==> src/rtl/alu_pkg.sv <==
// Shared ALU constants, opcode names and the response record used by issue,
// decode and writeback.
package alu_pkg;

  localparam int unsigned ALU_DATA_W = 32;
  localparam int unsigned ALU_OP_W   = 4;
  localparam int unsigned ALU_TAG_W  = 4;

  typedef enum logic [ALU_OP_W-1:0] {
    OP_ADD   = 4'd0,
    OP_SUB   = 4'd1,
    OP_AND   = 4'd2,
    OP_OR    = 4'd3,
    OP_XOR   = 4'd4,
    OP_NOR   = 4'd5,
    OP_SLL   = 4'd6,
    OP_SRL   = 4'd7,
    OP_SRA   = 4'd8,
    OP_SLT   = 4'd9,
    OP_SLTU  = 4'd10,
    OP_PASSB = 4'd11
  } alu_op_t;

  typedef struct packed {
    logic [ALU_DATA_W-1:0] result;
    logic                  equal;
    logic [ALU_TAG_W-1:0]  tag;
  } alu_rsp_t;

endpackage

==> src/rtl/alu_issue_unit_if.sv <==
// Request and response valid/ready channels between issue logic and the ALU front end.
interface alu_issue_unit_if #(
  parameter int unsigned DATA_W = alu_pkg::ALU_DATA_W,
  parameter int unsigned OP_W   = alu_pkg::ALU_OP_W,
  parameter int unsigned TAG_W  = alu_pkg::ALU_TAG_W
);
  logic              req_valid;
  logic              req_ready;
  logic [DATA_W-1:0] req_a;
  logic [DATA_W-1:0] req_b;
  logic [OP_W-1:0]   req_op;
  logic [TAG_W-1:0]  req_tag;

  logic              rsp_valid;
  logic              rsp_ready;
  logic [DATA_W-1:0] rsp_result;
  logic              rsp_equal;
  logic [TAG_W-1:0]  rsp_tag;

  modport master (
    output req_valid, req_a, req_b, req_op, req_tag, rsp_ready,
    input  req_ready, rsp_valid, rsp_result, rsp_equal, rsp_tag
  );

  modport slave (
    input  req_valid, req_a, req_b, req_op, req_tag, rsp_ready,
    output req_ready, rsp_valid, rsp_result, rsp_equal, rsp_tag
  );
endinterface

==> src/rtl/alu.sv <==
// Combinational ALU: result from operands X, Y under select S, plus X==Y flag.
module alu import alu_pkg::*; #(
  parameter int unsigned DATA_W = ALU_DATA_W,
  parameter int unsigned OP_W   = ALU_OP_W
) (
  input  logic [DATA_W-1:0] x_i,
  input  logic [DATA_W-1:0] y_i,
  input  logic [OP_W-1:0]   s_i,
  output logic [DATA_W-1:0] result_o,
  output logic              equal_o
);
  localparam int unsigned SH_W = $clog2(DATA_W);

  logic [SH_W-1:0] sh;
  assign sh = y_i[SH_W-1:0];

  always_comb begin
    result_o = '0;
    case (s_i)
      OP_ADD:   result_o = x_i + y_i;
      OP_SUB:   result_o = x_i - y_i;
      OP_AND:   result_o = x_i & y_i;
      OP_OR:    result_o = x_i | y_i;
      OP_XOR:   result_o = x_i ^ y_i;
      OP_NOR:   result_o = ~(x_i | y_i);
      OP_SLL:   result_o = x_i << sh;
      OP_SRL:   result_o = x_i >> sh;
      OP_SRA:   result_o = $signed(x_i) >>> sh;
      OP_SLT:   result_o = DATA_W'($signed(x_i) < $signed(y_i));
      OP_SLTU:  result_o = DATA_W'(x_i < y_i);
      OP_PASSB: result_o = y_i;
      default:  result_o = '0;
    endcase
  end

  assign equal_o = (x_i == y_i);
endmodule

==> src/rtl/alu_rsp_fifo.sv <==
// Synchronous response FIFO with occupancy count; clr_i empties it on the next edge.
module alu_rsp_fifo import alu_pkg::*; #(
  parameter int unsigned DEPTH = 4,
  parameter type         T     = alu_rsp_t
) (
  input  logic                   clk,
  input  logic                   rst,
  input  logic                   clr_i,
  input  logic                   push_i,
  input  T                       data_i,
  input  logic                   pop_i,
  output T                       data_o,
  output logic [$clog2(DEPTH):0] count_o
);
  localparam int unsigned PTR_W = $clog2(DEPTH);

  T                 mem_q [DEPTH];
  logic [PTR_W-1:0] wr_ptr_q;
  logic [PTR_W-1:0] rd_ptr_q;
  logic [PTR_W:0]   count_q;

  // Pointers are exactly log2(DEPTH) wide, so they wrap modulo DEPTH on their own.
  always_ff @(posedge clk or posedge rst) begin
    if (rst) begin
      wr_ptr_q <= '0;
      rd_ptr_q <= '0;
      count_q  <= '0;
      for (int unsigned i = 0; i < DEPTH; i++) mem_q[i] <= '0;
    end else if (clr_i) begin
      wr_ptr_q <= '0;
      rd_ptr_q <= '0;
      count_q  <= '0;
    end else begin
      if (push_i) begin
        mem_q[wr_ptr_q] <= data_i;
        wr_ptr_q        <= wr_ptr_q + PTR_W'(1);
      end
      if (pop_i) rd_ptr_q <= rd_ptr_q + PTR_W'(1);
      case ({push_i, pop_i})
        2'b10:   count_q <= count_q + (PTR_W+1)'(1);
        2'b01:   count_q <= count_q - (PTR_W+1)'(1);
        default: count_q <= count_q;
      endcase
    end
  end

  assign data_o  = mem_q[rd_ptr_q];
  assign count_o = count_q;
endmodule

==> src/rtl/alu_issue_unit.sv <==
// ALU front end: one register stage into the ALU, credit-based back-pressure,
// and an in-order tagged response FIFO.
module alu_issue_unit import alu_pkg::*; #(
  parameter int unsigned DATA_W = ALU_DATA_W,
  parameter int unsigned OP_W   = ALU_OP_W,
  parameter int unsigned TAG_W  = ALU_TAG_W,
  parameter int unsigned DEPTH  = 4
) (
  input  logic                clk,
  input  logic                reset,
  input  logic                flush,
  alu_issue_unit_if.slave     bus,
  output logic [31:0]         op_count
);
  localparam int unsigned CNT_W = $clog2(DEPTH) + 1;

  typedef struct packed {
    logic [DATA_W-1:0] result;
    logic              equal;
    logic [TAG_W-1:0]  tag;
  } rsp_t;

  logic              s1_valid_q, s1_valid_d;
  logic [DATA_W-1:0] s1_a_q, s1_a_d;
  logic [DATA_W-1:0] s1_b_q, s1_b_d;
  logic [OP_W-1:0]   s1_op_q, s1_op_d;
  logic [TAG_W-1:0]  s1_tag_q, s1_tag_d;
  logic [31:0]       op_count_q, op_count_d;

  logic [CNT_W-1:0]  fifo_count;
  logic [CNT_W:0]    occupancy;
  logic              accept, push, pop;
  logic [DATA_W-1:0] alu_result;
  logic              alu_equal;
  rsp_t              push_data, head;

  // Stage plus FIFO never exceeds DEPTH, so a push always finds a free slot.
  assign occupancy     = {1'b0, fifo_count} + (CNT_W+1)'(s1_valid_q);
  assign bus.req_ready = occupancy < (CNT_W+1)'(DEPTH);
  assign bus.rsp_valid = (fifo_count != '0);

  assign accept = bus.req_valid && bus.req_ready;
  assign push   = s1_valid_q && !flush;
  assign pop    = bus.rsp_valid && bus.rsp_ready && !flush;

  always_comb begin
    s1_valid_d = accept && !flush;
    s1_a_d     = s1_a_q;
    s1_b_d     = s1_b_q;
    s1_op_d    = s1_op_q;
    s1_tag_d   = s1_tag_q;
    if (accept) begin
      s1_a_d   = bus.req_a;
      s1_b_d   = bus.req_b;
      s1_op_d  = bus.req_op;
      s1_tag_d = bus.req_tag;
    end
    op_count_d = op_count_q + 32'(pop);
  end

  always_ff @(posedge clk or posedge reset) begin
    if (reset) begin
      s1_valid_q <= 1'b0;
      s1_a_q     <= '0;
      s1_b_q     <= '0;
      s1_op_q    <= '0;
      s1_tag_q   <= '0;
      op_count_q <= '0;
    end else begin
      s1_valid_q <= s1_valid_d;
      s1_a_q     <= s1_a_d;
      s1_b_q     <= s1_b_d;
      s1_op_q    <= s1_op_d;
      s1_tag_q   <= s1_tag_d;
      op_count_q <= op_count_d;
    end
  end

  alu #(
    .DATA_W (DATA_W),
    .OP_W   (OP_W)
  ) u_alu (
    .x_i      (s1_a_q),
    .y_i      (s1_b_q),
    .s_i      (s1_op_q),
    .result_o (alu_result),
    .equal_o  (alu_equal)
  );

  assign push_data = '{result: alu_result, equal: alu_equal, tag: s1_tag_q};

  alu_rsp_fifo #(
    .DEPTH (DEPTH),
    .T     (rsp_t)
  ) u_rsp_fifo (
    .clk     (clk),
    .rst     (reset),
    .clr_i   (flush),
    .push_i  (push),
    .data_i  (push_data),
    .pop_i   (pop),
    .data_o  (head),
    .count_o (fifo_count)
  );

  assign bus.rsp_result = head.result;
  assign bus.rsp_equal  = head.equal;
  assign bus.rsp_tag    = head.tag;
  assign op_count       = op_count_q;
endmodule

==> src/flat_wrapper.sv <==
// flat-port wrapper written by rule: the top's interface ports become plain ports
module alu_issue_unit_flat import alu_pkg::*;
#(
  parameter int unsigned DATA_W = ALU_DATA_W,
  parameter int unsigned OP_W   = ALU_OP_W,
  parameter int unsigned TAG_W  = ALU_TAG_W,
  parameter int unsigned DEPTH  = 4
)
  (clk, reset, flush, op_count, bus_req_valid, bus_req_a, bus_req_b, bus_req_op, bus_req_tag, bus_rsp_ready, bus_req_ready, bus_rsp_valid, bus_rsp_result, bus_rsp_equal, bus_rsp_tag);
  alu_issue_unit_if #(.DATA_W(DATA_W), .OP_W(OP_W), .TAG_W(TAG_W)) bus_i ();
  input  logic clk;
  input  logic reset;
  input  logic flush;
  output logic [31:0] op_count;
  input wire logic [$bits(bus_i.req_valid)-1:0] bus_req_valid;
  input wire logic [$bits(bus_i.req_a)-1:0] bus_req_a;
  input wire logic [$bits(bus_i.req_b)-1:0] bus_req_b;
  input wire logic [$bits(bus_i.req_op)-1:0] bus_req_op;
  input wire logic [$bits(bus_i.req_tag)-1:0] bus_req_tag;
  input wire logic [$bits(bus_i.rsp_ready)-1:0] bus_rsp_ready;
  output wire logic [$bits(bus_i.req_ready)-1:0] bus_req_ready;
  output wire logic [$bits(bus_i.rsp_valid)-1:0] bus_rsp_valid;
  output wire logic [$bits(bus_i.rsp_result)-1:0] bus_rsp_result;
  output wire logic [$bits(bus_i.rsp_equal)-1:0] bus_rsp_equal;
  output wire logic [$bits(bus_i.rsp_tag)-1:0] bus_rsp_tag;
  assign bus_i.req_valid = bus_req_valid;
  assign bus_i.req_a = bus_req_a;
  assign bus_i.req_b = bus_req_b;
  assign bus_i.req_op = bus_req_op;
  assign bus_i.req_tag = bus_req_tag;
  assign bus_i.rsp_ready = bus_rsp_ready;
  assign bus_req_ready = bus_i.req_ready;
  assign bus_rsp_valid = bus_i.rsp_valid;
  assign bus_rsp_result = bus_i.rsp_result;
  assign bus_rsp_equal = bus_i.rsp_equal;
  assign bus_rsp_tag = bus_i.rsp_tag;
  alu_issue_unit #(.DATA_W(DATA_W), .OP_W(OP_W), .TAG_W(TAG_W), .DEPTH(DEPTH)) u_core (.clk(clk), .reset(reset), .flush(flush), .bus(bus_i), .op_count(op_count));
endmodule
==> config.mk <==
export PLATFORM = asap7
export DESIGN_NAME = alu_issue_unit_flat
export DESIGN_NICKNAME = d
export VERILOG_FILES = /design/src/rtl/alu_pkg.sv /design/src/rtl/alu_issue_unit_if.sv /design/src/rtl/alu.sv /design/src/rtl/alu_rsp_fifo.sv /design/src/rtl/alu_issue_unit.sv /design/src/flat_wrapper.sv
export SDC_FILE = /design/constraint.sdc
export NUM_CORES = 1
export LEC_CHECK = 0
export ABC_AREA = 0
export BUFFER_PORTS_ARGS = -buffer_cell BUFx2_ASAP7_75t_R
export CORE_UTILIZATION = 60
export CORNER = TC
export CTS_BUF_LIST = BUFx8_ASAP7_75t_R
export DETAILED_ROUTE_END_ITERATION = 8
export PLACE_DENSITY = 0.8
export SLEW_MARGIN = 10
export SYNTH_ARGS = -nofsm -noshare
export SYNTH_HDL_FRONTEND = slang
export SYNTH_SLANG_ARGS = --single-unit
==> constraint.sdc <==
# times in ps, capacitances in fF
create_clock -name clk -period 1311 [get_ports clk]
set_input_delay 131.1 -clock clk [delete_from_list [all_inputs] [get_ports clk]]
set_output_delay 131.1 -clock clk [all_outputs]
set_load 10 [all_outputs]
==> results of run 1 <==
==> Yosys cell counts, drive strengths merged <==
cell,count,area [um2]
AO21,293,25.63
BUF,264,19.32
DFFASRHQN,260,98.56
OA21,248,25.31
NAND2,229,20.09
OA211,216,25.19
INV,199,8.704
AND2,194,16.97
OR2,122,10.67
OR3,112,9.798
AOI21,98,11.43
NOR2,95,8.311
XNOR2,81,13.02
AND3,60,5.249
OR4,51,5.220
OAI21,44,5.132
MAJ,41,5.380
AND4,38,3.878
AO32,35,4.082
XOR2,30,4.811
AO22,28,3.674
OA22,26,3.791
AO221,25,3.645
AOI211,12,2.100
OA222,10,1.750
AO211,9,2.100
AOI22,9,1.312
OR5,8,0.9331
NAND3,7,1.254
OAI22,7,1.021
AO31,5,1.166
OA221,5,1.166
AOI221,4,0.8165
NOR3,4,0.6415
OA31,4,0.8748
OA33,4,0.5832
AND5,3,0.5249
FA,3,0.6124
AO222,2,0.3499
TIEHI,1,0.04374
==> worst register-to-register path: cells and delay by family, from the launching register on <==
kind	cells	stage delay [ps]
AO/OA/AOI/OAI	9	305
buffers and inverters	3	165
adder cells (fa/ha/maj)	3	104
AND/OR/NAND/NOR	3	92
flip-flops	1	55
==> registers in the layout, summed over array words and instances, names as in the netlist <==
name	cells
u_core.s1_b_q	32
u_core.u_rsp_fifo.wr_ptr_q	2
u_core.op_count	32
u_core.u_rsp_fifo.rd_ptr_q	2
u_core.u_rsp_fifo.count_o	3
u_core.s1_op_q	4
u_core.u_rsp_fifo.mem_q	148
u_core.s1_tag_q	4
u_core.s1_a_q	32
u_core.s1_valid_q	1
==> stage by stage <==
stage | instances | worst slack [ps]
floorplan | 3145 | 462.2
global placement | 3231 | 617.5
detailed placement | 3231 | 611.2
CTS | 3293 | 605.5
global route | 3293 | 575.4
finish | 3293 | 584.1
==> final timing paths <==
kind                                                           end  slack, ps  cells after the start                                     from
max reg2reg                u_core.u_rsp_fifo.mem_q[73]$_DFFE_PP0P_        584                     18             u_core.s1_b_q[1]$_DFFE_PP0P_
min                                  u_core.s1_a_q[27]$_DFFE_PP0P_         56                      2                                    reset
min reg2reg                u_core.u_rsp_fifo.mem_q[39]$_DFFE_PP0P_         60                      1  u_core.u_rsp_fifo.mem_q[39]$_DFFE_PP0P_
max in group asynchronous  u_core.u_rsp_fifo.mem_q[81]$_DFFE_PP0P_        966                      4                                    reset
min in group clk           u_core.u_rsp_fifo.mem_q[39]$_DFFE_PP0P_         60                      1  u_core.u_rsp_fifo.mem_q[39]$_DFFE_PP0P_
max                        u_core.u_rsp_fifo.mem_q[73]$_DFFE_PP0P_        584                     18             u_core.s1_b_q[1]$_DFFE_PP0P_
==> cells by family after synthesis <==
family                   share of synthesized area
buffers and inverters                      0.07891
flip-flops                                  0.2775
AO/OA/AOI/OAI                               0.3411
AND/OR/NAND/NOR                             0.2353
adder cells (fa/ha/maj)                    0.01687
other                                    0.0001232
XOR/XNOR                                   0.05021
==> cell usage in the layout, fill, tap and decap left out, drive strengths merged, types with 112 or more instances in the layout <==
master     synthesis  routed
AO21             293     293
DFFASRHQN        260     260
TIEHI              1     260
OA21             248     248
NAND2            229     229
INV              199     222
OA211            216     216
BUF              264     210
AND2             194     194
OR2              122     122
OR3              112     112
==> layer usage <==
metal  up-vias  global-route usage  wire length (um)  part of all wire
M3        3154              0.3424              4897              0.49
M1       10370                   -                 -                 -
M6           8          0.00008949                16            0.0016
M5          20             0.06415               629             0.063
M7           -            0.004091                24            0.0024
M4         479             0.04880              1609              0.16
M2       15700              0.3612              2865              0.29
==> power groups by stage <==
| stage | Sequential [mW] | Clock [mW] | Combinational, mW |
|---|---|---|---|
| after floorplan | 0.294 | 0 | 0.525 |
| after global placement | 0.315 | 0 | 0.573 |
| after detailed placement | 0.317 | 0 | 0.577 |
| after CTS | 0.313 | 0.194 | 0.579 |
| after global routing | 0.316 | 0.203 | 0.602 |
| final | 0.314 | 0.193 | 0.587 |
==> final cells by class <==
| type | instances | area [um2] | area share |
|---|---|---|---|
| timing repair buffer | 172 | 13.19 | 0.03529 |
| tie | 260 | 11.37 | 0.03042 |
| clock inverter | 24 | 1.604 | 0.004289 |
| clock buffer | 38 | 6.648 | 0.01778 |
| multi-input combinational | 2162 | 228.5 | 0.6111 |
| inverter | 199 | 8.821 | 0.02359 |
| tap | 178 | 5.190 | 0.01388 |
| sequential | 260 | 98.56 | 0.2636 |
==> results.txt, run 1 <==
Pwr Total = 1.094 mW
crit share post-route = 0.5544
sequential-to-total area share from yosys stat = 0.2775
final wirelength = 10,040 um
PwrDens = 2927 nW/um2
cts repair resizes = 0
DR DRC count = 0
NumNets Final = 3,169
Global Route Usage Sum = 0.1672
core area = 583.9 um2
Crit Path Class = flop to flop
Cell Area, Placed = 365.6 um2
iteration count of the initial detailed-routing pass = 7
area grow syn2layout = 5.284%
sw frac = 0.4363
Die Area = 693.2 um2
CP delay by family, top = compound AO/OA/AOI/OAI gates
Core Util, Final = 0.6403
Post-Route Setup TNS = 0 ps
internal power = 0.6166 mW
io pins = 148
Layout fillers = 3,063
CP bufs+invs = 3
Leakage = 283.9 nW
TritonCTS clock tree = built
final setup violation count = 0
clock sinks = 260
ant diodes = 0
number of global-route vias before repair = 25,730
Post-Syn Instances = 2,886
CP Max Fanout = 53
Comb pwr share = 0.537
die width = 26.33 um
unrepaired setup endpoints after global routing = false
share of cells above drive strength 1 = 0.3929
root buffer cell = BUFx8
area of the mapped netlist = 355.1 um2
fin crit period = 726.9 ps
Clock Power Share = 0.177
Starting Density = 0.6082
GPL Wtd Cong = 0.7260
hold-fix buffers at CTS = 0
Slowest cell on crit path = INVx3
cts bufs inserted = 34
clock tree buffer depth = 3
maxcap violations = 0
Antenna Violating Nets Remaining = 0
number of port buffers = 147
switching power = 0.4774 mW
Max Clk Rate = 1376 MHz
Min-Delay Path Class = primary input to asynchronous set/reset pin
via density per instance = 9.031
Synthesis Warnings = 1
register bit count reported by yosys = 260
Detailed Place HPWL = 7440 um
num rows = 89
Netlist cell types = 46
CP required = 1392 ps
most used cell, CP = OA21x2
worst skew pair latency = 88 ps
sequential share of power = 0.287
crit end category = flop
Hold WS = 56.39 ps
first-pass GRT wire length = 14,740 um
Slew HR = 0.08683
Die Y = 26.33 um
VDD IR max = 1.752 mV
crit-path max cell delay = 73 ps
initial drt markers = 917
largest net degree at the start of global routing = 141
critical path, cell by cell = BUFx3, INVx3, OA211x2, AOI221x1, AOI21x1, AO21x1, AND2x2, OA21x2, MAJx2, MAJx2, FAx1, INVx1, OA222x2, OA211x2, OA21x2, OA21x2, NOR2x1, OR4x1
via count = 29,740
crit start category = flop
final hold violation count = 0
crit path DAT = 808 ps
Worst Skew = 7.232 ps
H-tree depth = 2
Reg clk slew, reported paths = 14 ps
total grt overflow = 0
post-detailed-route wirelength per cell = 3.050 um
Setup Buffers After CTS = 0
status = finished clean
Finished Cell Area = 373.9 um2
Worst Max-Slew Pin Slew = 292.2 ps
Slew Viols, Final = 0
Syn Area/Cell = 0.1231 um2
No activity file was read; power rests on OpenSTA's default activity.
==> run 2: changes to the inputs <==
- clock period: 1311 -> 700 ps (I/O delays scaled with it)
==> run 2 against run 1 <==
Against the previous run: non-clock buffer count increased by 41; fmax grew 15%; cell count up 1.2%; combinational power up 94%.
==> results.txt, run 2 (same netlist as run 1, synthesis figures left out) <==
post-detailed-route wirelength per cell = 3.141 um (+3.0%)
root buffer cell = BUFx8
crit share post-route = 0.9047 (+0.3502)
share of cells above drive strength 1 = 0.4018 (+0.008902)
Leakage = 290.9 nW (+2.5%)
Global Route Usage Sum = 0.1744 (+0.007226)
Comb pwr share = 0.546 (+0.009)
FF-to-FF End = u_core.u_rsp_fifo.mem_q[36]$_DFFE_PP0P_
most common cell after layout, fill and taps aside = AO21x1
clock tree buffer depth = 3 (unchanged)
maxcap violations = 0 (unchanged)
Min-Delay Path Class = primary input to flop
num rows = 89 (unchanged)
fin crit period = 633.3 ps (-93.60 ps)
first-pass GRT wire length = 15,260 um (+3.5%)
largest net degree at the start of global routing = 165 (+17%)
PwrDens = 5508 nW/um2 (+88%)
Max Clk Rate = 1579 MHz (+15%)
final wirelength = 10,460 um (+4.2%)
Slew Viols, Final = 0 (unchanged)
internal power = 1.179 mW (+91%)
Die Area = 693.2 um2 (unchanged)
iteration count of the initial detailed-routing pass = 4 (-3)
number of global-route vias before repair = 26,430 (+2.7%)
crit start category = flop
initial drt markers = 941 (+2.6%)
Worst Max-Slew Pin Slew = 269.8 ps (-22.41 ps)
hold path cells = 2
worst slack at placement = 92.07 ps (-519.1 ps)
cts bufs inserted = 34 (unchanged)
worst hold path endpoint = u_core.s1_a_q[0]$_DFFE_PP0P_
TritonCTS clock tree = built
Antenna Violating Nets Remaining = 0 (unchanged)
die width = 26.33 um (unchanged)
Setup Buffers After CTS = 0 (unchanged)
total grt overflow = 0 (unchanged)
status = finished clean
io pins = 148 (unchanged)
crit path DAT = 711 ps (-97 ps)
Crit Path Class = flop to flop
final hold violation count = 0 (unchanged)
GPL Wtd Cong = 0.7685 (+5.9%)
FF-to-FF Start = u_core.s1_a_q[1]$_DFFE_PP0P_
Largest register FFs = 148 (unchanged)
Starting Density = 0.6082 (unchanged)
sequential share of power = 0.272 (-0.015)
sw frac = 0.4338 (-0.002438)
core area = 583.9 um2 (unchanged)
grt M2 use = 0.3703 (+0.009092)
unrepaired setup endpoints after global routing = false
CP required = 778 ps (-614 ps)
Reg clk slew, reported paths = 17 ps (+2 ps)
Post-Route Setup TNS = 0 ps (unchanged)
CP Max Fanout = 11 (-79%)
Die Y = 26.33 um (unchanged)
Top reg by flops = u_core.u_rsp_fifo.mem_q
worst reg2reg path depth = 17 (-1)
ant diodes = 0 (unchanged)
worst skew pair latency = 90 ps (+3 ps)
final setup violation count = 0 (unchanged)
highest-count cells in the layout ignoring fill and taps = AO21x1 (293), DFFASRHQNx1 (260), TIEHIx1 (260)
Slew HR = 0.1569 (+0.07002)
DR DRC count = 0 (unchanged)
Clock Power Share = 0.182 (+0.005)
grt peak-use layer = M2
Detailed Place HPWL = 7798 um (+4.8%)
H-tree depth = 2 (unchanged)
GRT M4 Usage = 0.06730 (+0.01850)
flop-to-flop setup slack = 67 ps (-517 ps)
GR M3 Demand/Resource = 0.3364 (-0.005906)
Worst Skew = 10.41 ps (+3.183 ps)
via count = 30,470 (+2.4%)
clock sinks = 260 (unchanged)
Hold WS = 3.057 ps (-53.33 ps)
switching power = 0.9038 mW (+89%)
final setup margin = 66.73 ps (-517.4 ps)
Worst Min Path Start = bus_req_a[0]
crit end category = flop
via density per instance = 9.146 (+1.3%)
VDD IR max = 2.221 mV (+27%)
area grow syn2layout = 6.512%
number of port buffers = 147 (unchanged)
NumNets Final = 3,210 (+1.3%)
-- run 2: cell types whose count changed in the layout (fill, tap and decap cells not counted), moves of 2 or more --
cell and delta:
BUFx2 +6, BUFx6f +2, INVx1 -5, BUFx8 +4
BUFx3 +32
-- run 2: layout make-up --
cell class / count / area [um2]
inverter: 199 / 8.879
clock inverter: 17 / 1.239
fill: 3083 / 205.7
timing repair buffer: 213 / 17.16
multi-input combinational: 2162 / 228.5
clock buffer: 42 / 7.348
tie: 260 / 11.37
sequential: 260 / 98.56
tap: 178 / 5.190
-- run 2: worst max-delay path by stage --
| stage | from | to | cells past startpoint |
|---|---|---|---|
| after floorplan | u_core.s1_b_q[1]$_DFFE_PP0P_ | u_core.u_rsp_fifo.mem_q[147]$_DFFE_PP0P_ | 18 |
| after global placement | u_core.s1_b_q[20]$_DFFE_PP0P_ | u_core.u_rsp_fifo.mem_q[147]$_DFFE_PP0P_ | 17 |
| after detailed placement | u_core.s1_a_q[4]$_DFFE_PP0P_ | u_core.u_rsp_fifo.mem_q[73]$_DFFE_PP0P_ | 17 |
| after CTS | u_core.s1_a_q[1]$_DFFE_PP0P_ | u_core.u_rsp_fifo.mem_q[36]$_DFFE_PP0P_ | 17 |
| after global routing | u_core.s1_a_q[1]$_DFFE_PP0P_ | u_core.u_rsp_fifo.mem_q[36]$_DFFE_PP0P_ | 17 |
| final | u_core.s1_a_q[1]$_DFFE_PP0P_ | u_core.u_rsp_fifo.mem_q[36]$_DFFE_PP0P_ | 17 |
-- run 2: repair_timing --
action                                  4_1_cts  5_1_grt
hold buffers                                  3        3
resized for setup                             0        0
endpoints found under the setup margin        0        0
endpoints found under the hold margin         3        5
-- run 2: worst max-delay path, stage by stage, from the launching register on --
cell and delay, ps:
DFFASRHQNx1 97, INVx1 45, NAND2x1 32, AOI221x1 43, AOI21x1 31, AO21x1 30
AND2x2 33, OA21x2 28, MAJx2 24, MAJx2 26, FAx1 43, INVx1 17
OA222x2 33, OA211x2 27, OA21x2 22, OA21x2 31, NOR2x1 13, OR4x1 43
-- run 2: stage by stage --
step	utilization	cell area (um2)	power (mW)	std cells
after CTS	0.6474	378.0	2.061	3328
final	0.6478	378.2	2.083	3331
after floorplan	-	366.5	1.529	3145
after global placement	0.6323	369.2	1.676	3266
after detailed placement	0.6323	369.2	1.688	3266
after global routing	0.6478	378.2	2.133	3331
-- run 2: power by group through the flow --
stage               clock [mW]  sequential [mW]  combinational [mW]
floorplan                    0            0.547               0.982
global placement             0            0.572                1.10
detailed placement           0            0.575                1.11
CTS                      0.378            0.567                1.12
global route             0.395            0.573                1.16
finish                   0.379            0.567                1.14
-- run 2: per-layer routing --
layer  vias to the layer above  wire [um]  share of wire
M7                           -         44         0.0042
M6                          14         25         0.0024
M5                          32        831          0.079
M4                         611       1801           0.17
M3                        3269       4817           0.46
M2                       16090       2941           0.28
M1                       10450          -              -
==> run 3: changes to the inputs <==
- PLACE_DENSITY: 0.8 -> 0.81
- SYNTH_HIERARCHICAL: not set -> 1
- SYNTH_MINIMUM_KEEP_SIZE: not set -> 0
==> run 3 against run 2 <==
Against the previous run: clock power is 6.3% lower; global-route usage is 1.2 points lower; sequential power is 5.6% lower; worst setup slack better by 0.18 ps; critical path type unchanged.
==> results.txt, run 3 <==
Worst Min Path Start = bus_req_b[10]
total grt overflow = 0 (unchanged)
Top reg by flops = u_core/u_rsp_fifo/mem_q
crit share post-route = 0.9044 (about the same)
io pins = 148 (unchanged)
crit start category = flop
area of the mapped netlist = 347.1 um2 (-2.3%)
crit end category = flop
worst skew pair latency = 93 ps (+3 ps)
initial drt markers = 1,123 (+19%)
GPL Wtd Cong = 0.7124 (-7.3%)
Post-Syn Instances = 2,825 (-2.1%)
core area = 569.7 um2 (-2.4%)
PwrDens = 5683 nW/um2 (+3.2%)
most frequent cell after synthesis = OA21x2
GRT M4 Usage = 0.06086 (-0.006443)
Antenna Violating Nets Remaining = 0 (unchanged)
via density per instance = 8.704 (-4.8%)
cts repair resizes = 0 (unchanged)
die width = 26.05 um (-1.1%)
final wirelength = 9529 um (-8.9%)
CP required = 778 ps (about the same)
clock sinks = 260 (unchanged)
Crit Path Class = flop to flop
Leakage = 278.1 nW (-4.4%)
Max Clk Rate = 1580 MHz (about the same)
unrepaired setup endpoints after global routing = false
ant diodes = 0 (unchanged)
worst hold path endpoint = u_core/s1_b_q[10]$_DFFE_PP0P_
fin crit period = 633.1 ps (-0.1764 ps)
Slew HR = 0.1255 (-0.03132)
grt peak-use layer = M2
VDD IR max = 1.847 mV (-17%)
hold path cells = 2 (unchanged)
cell taking the most area after synthesis = DFFASRHQNx1
crit path DAT = 711 ps (about the same)
DR DRC count = 0 (unchanged)
maxcap violations = 0 (unchanged)
TritonCTS clock tree = built
Reg clk slew, reported paths = 15 ps (about the same)
Worst Max-Slew Pin Slew = 279.8 ps (+10.02 ps)
via count = 29,120 (-4.4%)
Layout fillers = 2,924 (-5.2%)
area grow syn2layout = 7.159%
root buffer cell = BUFx8
share of cells above drive strength 1 = 0.3924 (-0.009410)
most common cell after layout, fill and taps aside = OA21x2
number of global-route vias before repair = 25,480 (-3.6%)
GR M3 Demand/Resource = 0.3386 (+0.002195)
Finished Cell Area = 371.9 um2 (-1.7%)
largest net degree at the start of global routing = 113 (-32%)
sequential-to-total area share from yosys stat = 0.2840 (+0.006448)
Syn Area/Cell = 0.1229 um2 (-0.16%)
Die Y = 26.05 um (-1.1%)
num rows = 88 (-1.1%)
Largest register FFs = 148 (unchanged)
Starting Density = 0.6092 (+0.001069)
first-pass GRT wire length = 14,090 um (-7.6%)
Synth Flop Type = DFFASRHQNx1
top area cells in the synthesized netlist = DFFASRHQNx1 (28%), OA21x2 (9.9%), AO21x1 (8.2%)
worst reg2reg path depth = 19 (+2)
iteration count of the initial detailed-routing pass = 4 (unchanged)
Global Route Usage Sum = 0.1627 (-0.01175)
Slew Viols, Final = 0 (unchanged)
Post-Route Setup TNS = 0 ps (unchanged)
register bit count reported by yosys = 260 (unchanged)
Min-Delay Path Class = primary input to flop
final hold violation count = 0 (unchanged)
Cell Area, Placed = 358.9 um2 (-2.8%)
final setup violation count = 0 (unchanged)
NumNets Final = 3,226 (+0.50%)
Synth async-reset ratio = 1.000 (unchanged)
Synth top cells by count = OA21x2 (337), AO21x1 (326), NAND2x1 (307), DFFASRHQNx1 (260), INVx1 (253)
FF-to-FF Start = u_core/s1_a_q[3]$_DFFE_PP0P_
Detailed Place HPWL = 7013 um (-10%)
grt M2 use = 0.3525 (-0.01787)
Die Area = 678.6 um2 (-2.1%)
CP Max Fanout = 11 (unchanged)
Worst Skew = 10.78 ps (+0.3698 ps)
H-tree depth = 1 (-1)
flop-to-flop setup slack = 67 ps (about the same)
cts bufs inserted = 31 (-8.8%)
Synth top area share = 0.2840 (+0.006448)
number of port buffers = 147 (unchanged)
Netlist cell types = 47 (+2.2%)
highest-count cells in the layout ignoring fill and taps = OA21x2 (337), AO21x1 (326), NAND2x1 (307)
Synthesis Warnings = 35 (+34)
FF-to-FF End = u_core/u_rsp_fifo/mem_q[116]$_DFFE_PP0P_
status = finished clean
clock tree buffer depth = 3 (unchanged)
post-detailed-route wirelength per cell = 2.848 um (-9.3%)
## run 3: cell count changes after synthesis, sizes merged, moves of 55 or more
| cell | previous run | this run |
|---|---|---|
| AND2 | 194 | 138 |
| AOI21 | 98 | 41 |
| INV | 199 | 254 |
| NAND2 | 229 | 307 |
| OA21 | 248 | 337 |
| OA211 | 216 | 157 |
## run 3: routing by layer
| metal | vias up | wire, um |
|---|---|---|
| M4 | 438 | 1580 |
| M6 | 4 | 15 |
| M3 | 2979 | 4678 |
| M2 | 15450 | 2801 |
| M5 | 31 | 447 |
| M1 | 10220 | - |
| M7 | - | 7 |
## run 3: layout make-up
cell class,count,area [um2],share of cell area
Sequential cell,260,98.56,0.2650
Tie cell,260,11.37,0.03058
Inverter,254,11.31,0.03042
Clock inverter,18,0.9914,0.002666
Timing Repair Buffer,257,19.89,0.05347
Tap cell,176,5.132,0.01380
Clock buffer,39,6.823,0.01835
Multi-Input combinational cell,2082,217.8,0.5857
## run 3: worst max-delay path: stages, from the launching register on
cell         delay (ps)
DFFASRHQNx1          56
INVx1                47
XNOR2x1              42
OA211x2              33
OA31x2               33
NOR3x1               17
OA21x2               33
OA31x2               32
OA21x2               29
OA21x2               27
MAJx2                30
FAx1                 27
NOR2x1               17
AO21x1               24
AO32x1               32
AO221x1              31
AO21x1               23
OR2x2                24
AO21x1               30
OA21x2               27
## run 3: how the worst max path moves through the flow
stage | start | to | cells after the start
2_1_floorplan | u_core/s1_b_q[1]$_DFFE_PP0P_ | u_core/u_rsp_fifo/mem_q[116]$_DFFE_PP0P_ | 19
3_3_place_gp | u_core/s1_a_q[3]$_DFFE_PP0P_ | u_core/u_rsp_fifo/mem_q[116]$_DFFE_PP0P_ | 19
3_5_place_dp | u_core/s1_a_q[3]$_DFFE_PP0P_ | u_core/u_rsp_fifo/mem_q[116]$_DFFE_PP0P_ | 19
4_1_cts | u_core/s1_a_q[3]$_DFFE_PP0P_ | u_core/u_rsp_fifo/mem_q[116]$_DFFE_PP0P_ | 19
5_1_grt | u_core/s1_a_q[3]$_DFFE_PP0P_ | u_core/u_rsp_fifo/mem_q[116]$_DFFE_PP0P_ | 19
6_report | u_core/s1_a_q[3]$_DFFE_PP0P_ | u_core/u_rsp_fifo/mem_q[116]$_DFFE_PP0P_ | 19
## run 3: power by group
group          internal (mW)  switching, mW  total, mW
sequential             0.480         0.0544      0.535
clock                  0.193          0.161      0.355
combinational          0.524          0.700       1.22
total                   1.20          0.916       2.11
## run 3: through the flow
stage               hold slack [ps]  worst slack, ps    util  power, mW  cells
floorplan                     67.11            136.8       -      1.571   3083
CTS                          0.4981            71.58  0.6528      2.091   3346
detailed placement            68.90            84.73  0.6300      1.734   3218
global placement              69.31            97.50  0.6300      1.722   3218
finish                        5.696            66.90  0.6528      2.113   3346
global route                  1.674            59.82  0.6528      2.161   3346
## run 3: cells by family after synthesis
family | count (synthesis) | share of synthesized area
simple gates | 821 | 0.2126
compound gates | 1076 | 0.3344
fa+ha+maj | 67 | 0.02596
flops | 260 | 0.2840
other cells | 2 | 0.0002521
xor+xnor | 118 | 0.05474
buf+inv | 481 | 0.08814
## run 3: what timing repair did
| item | 4_1_cts | 5_1_grt |
|---|---|---|
| hold buffers | 71 | 0 |
| setup buffers | 0 | 0 |
| hold endpoints to repair | 71 | 0 |
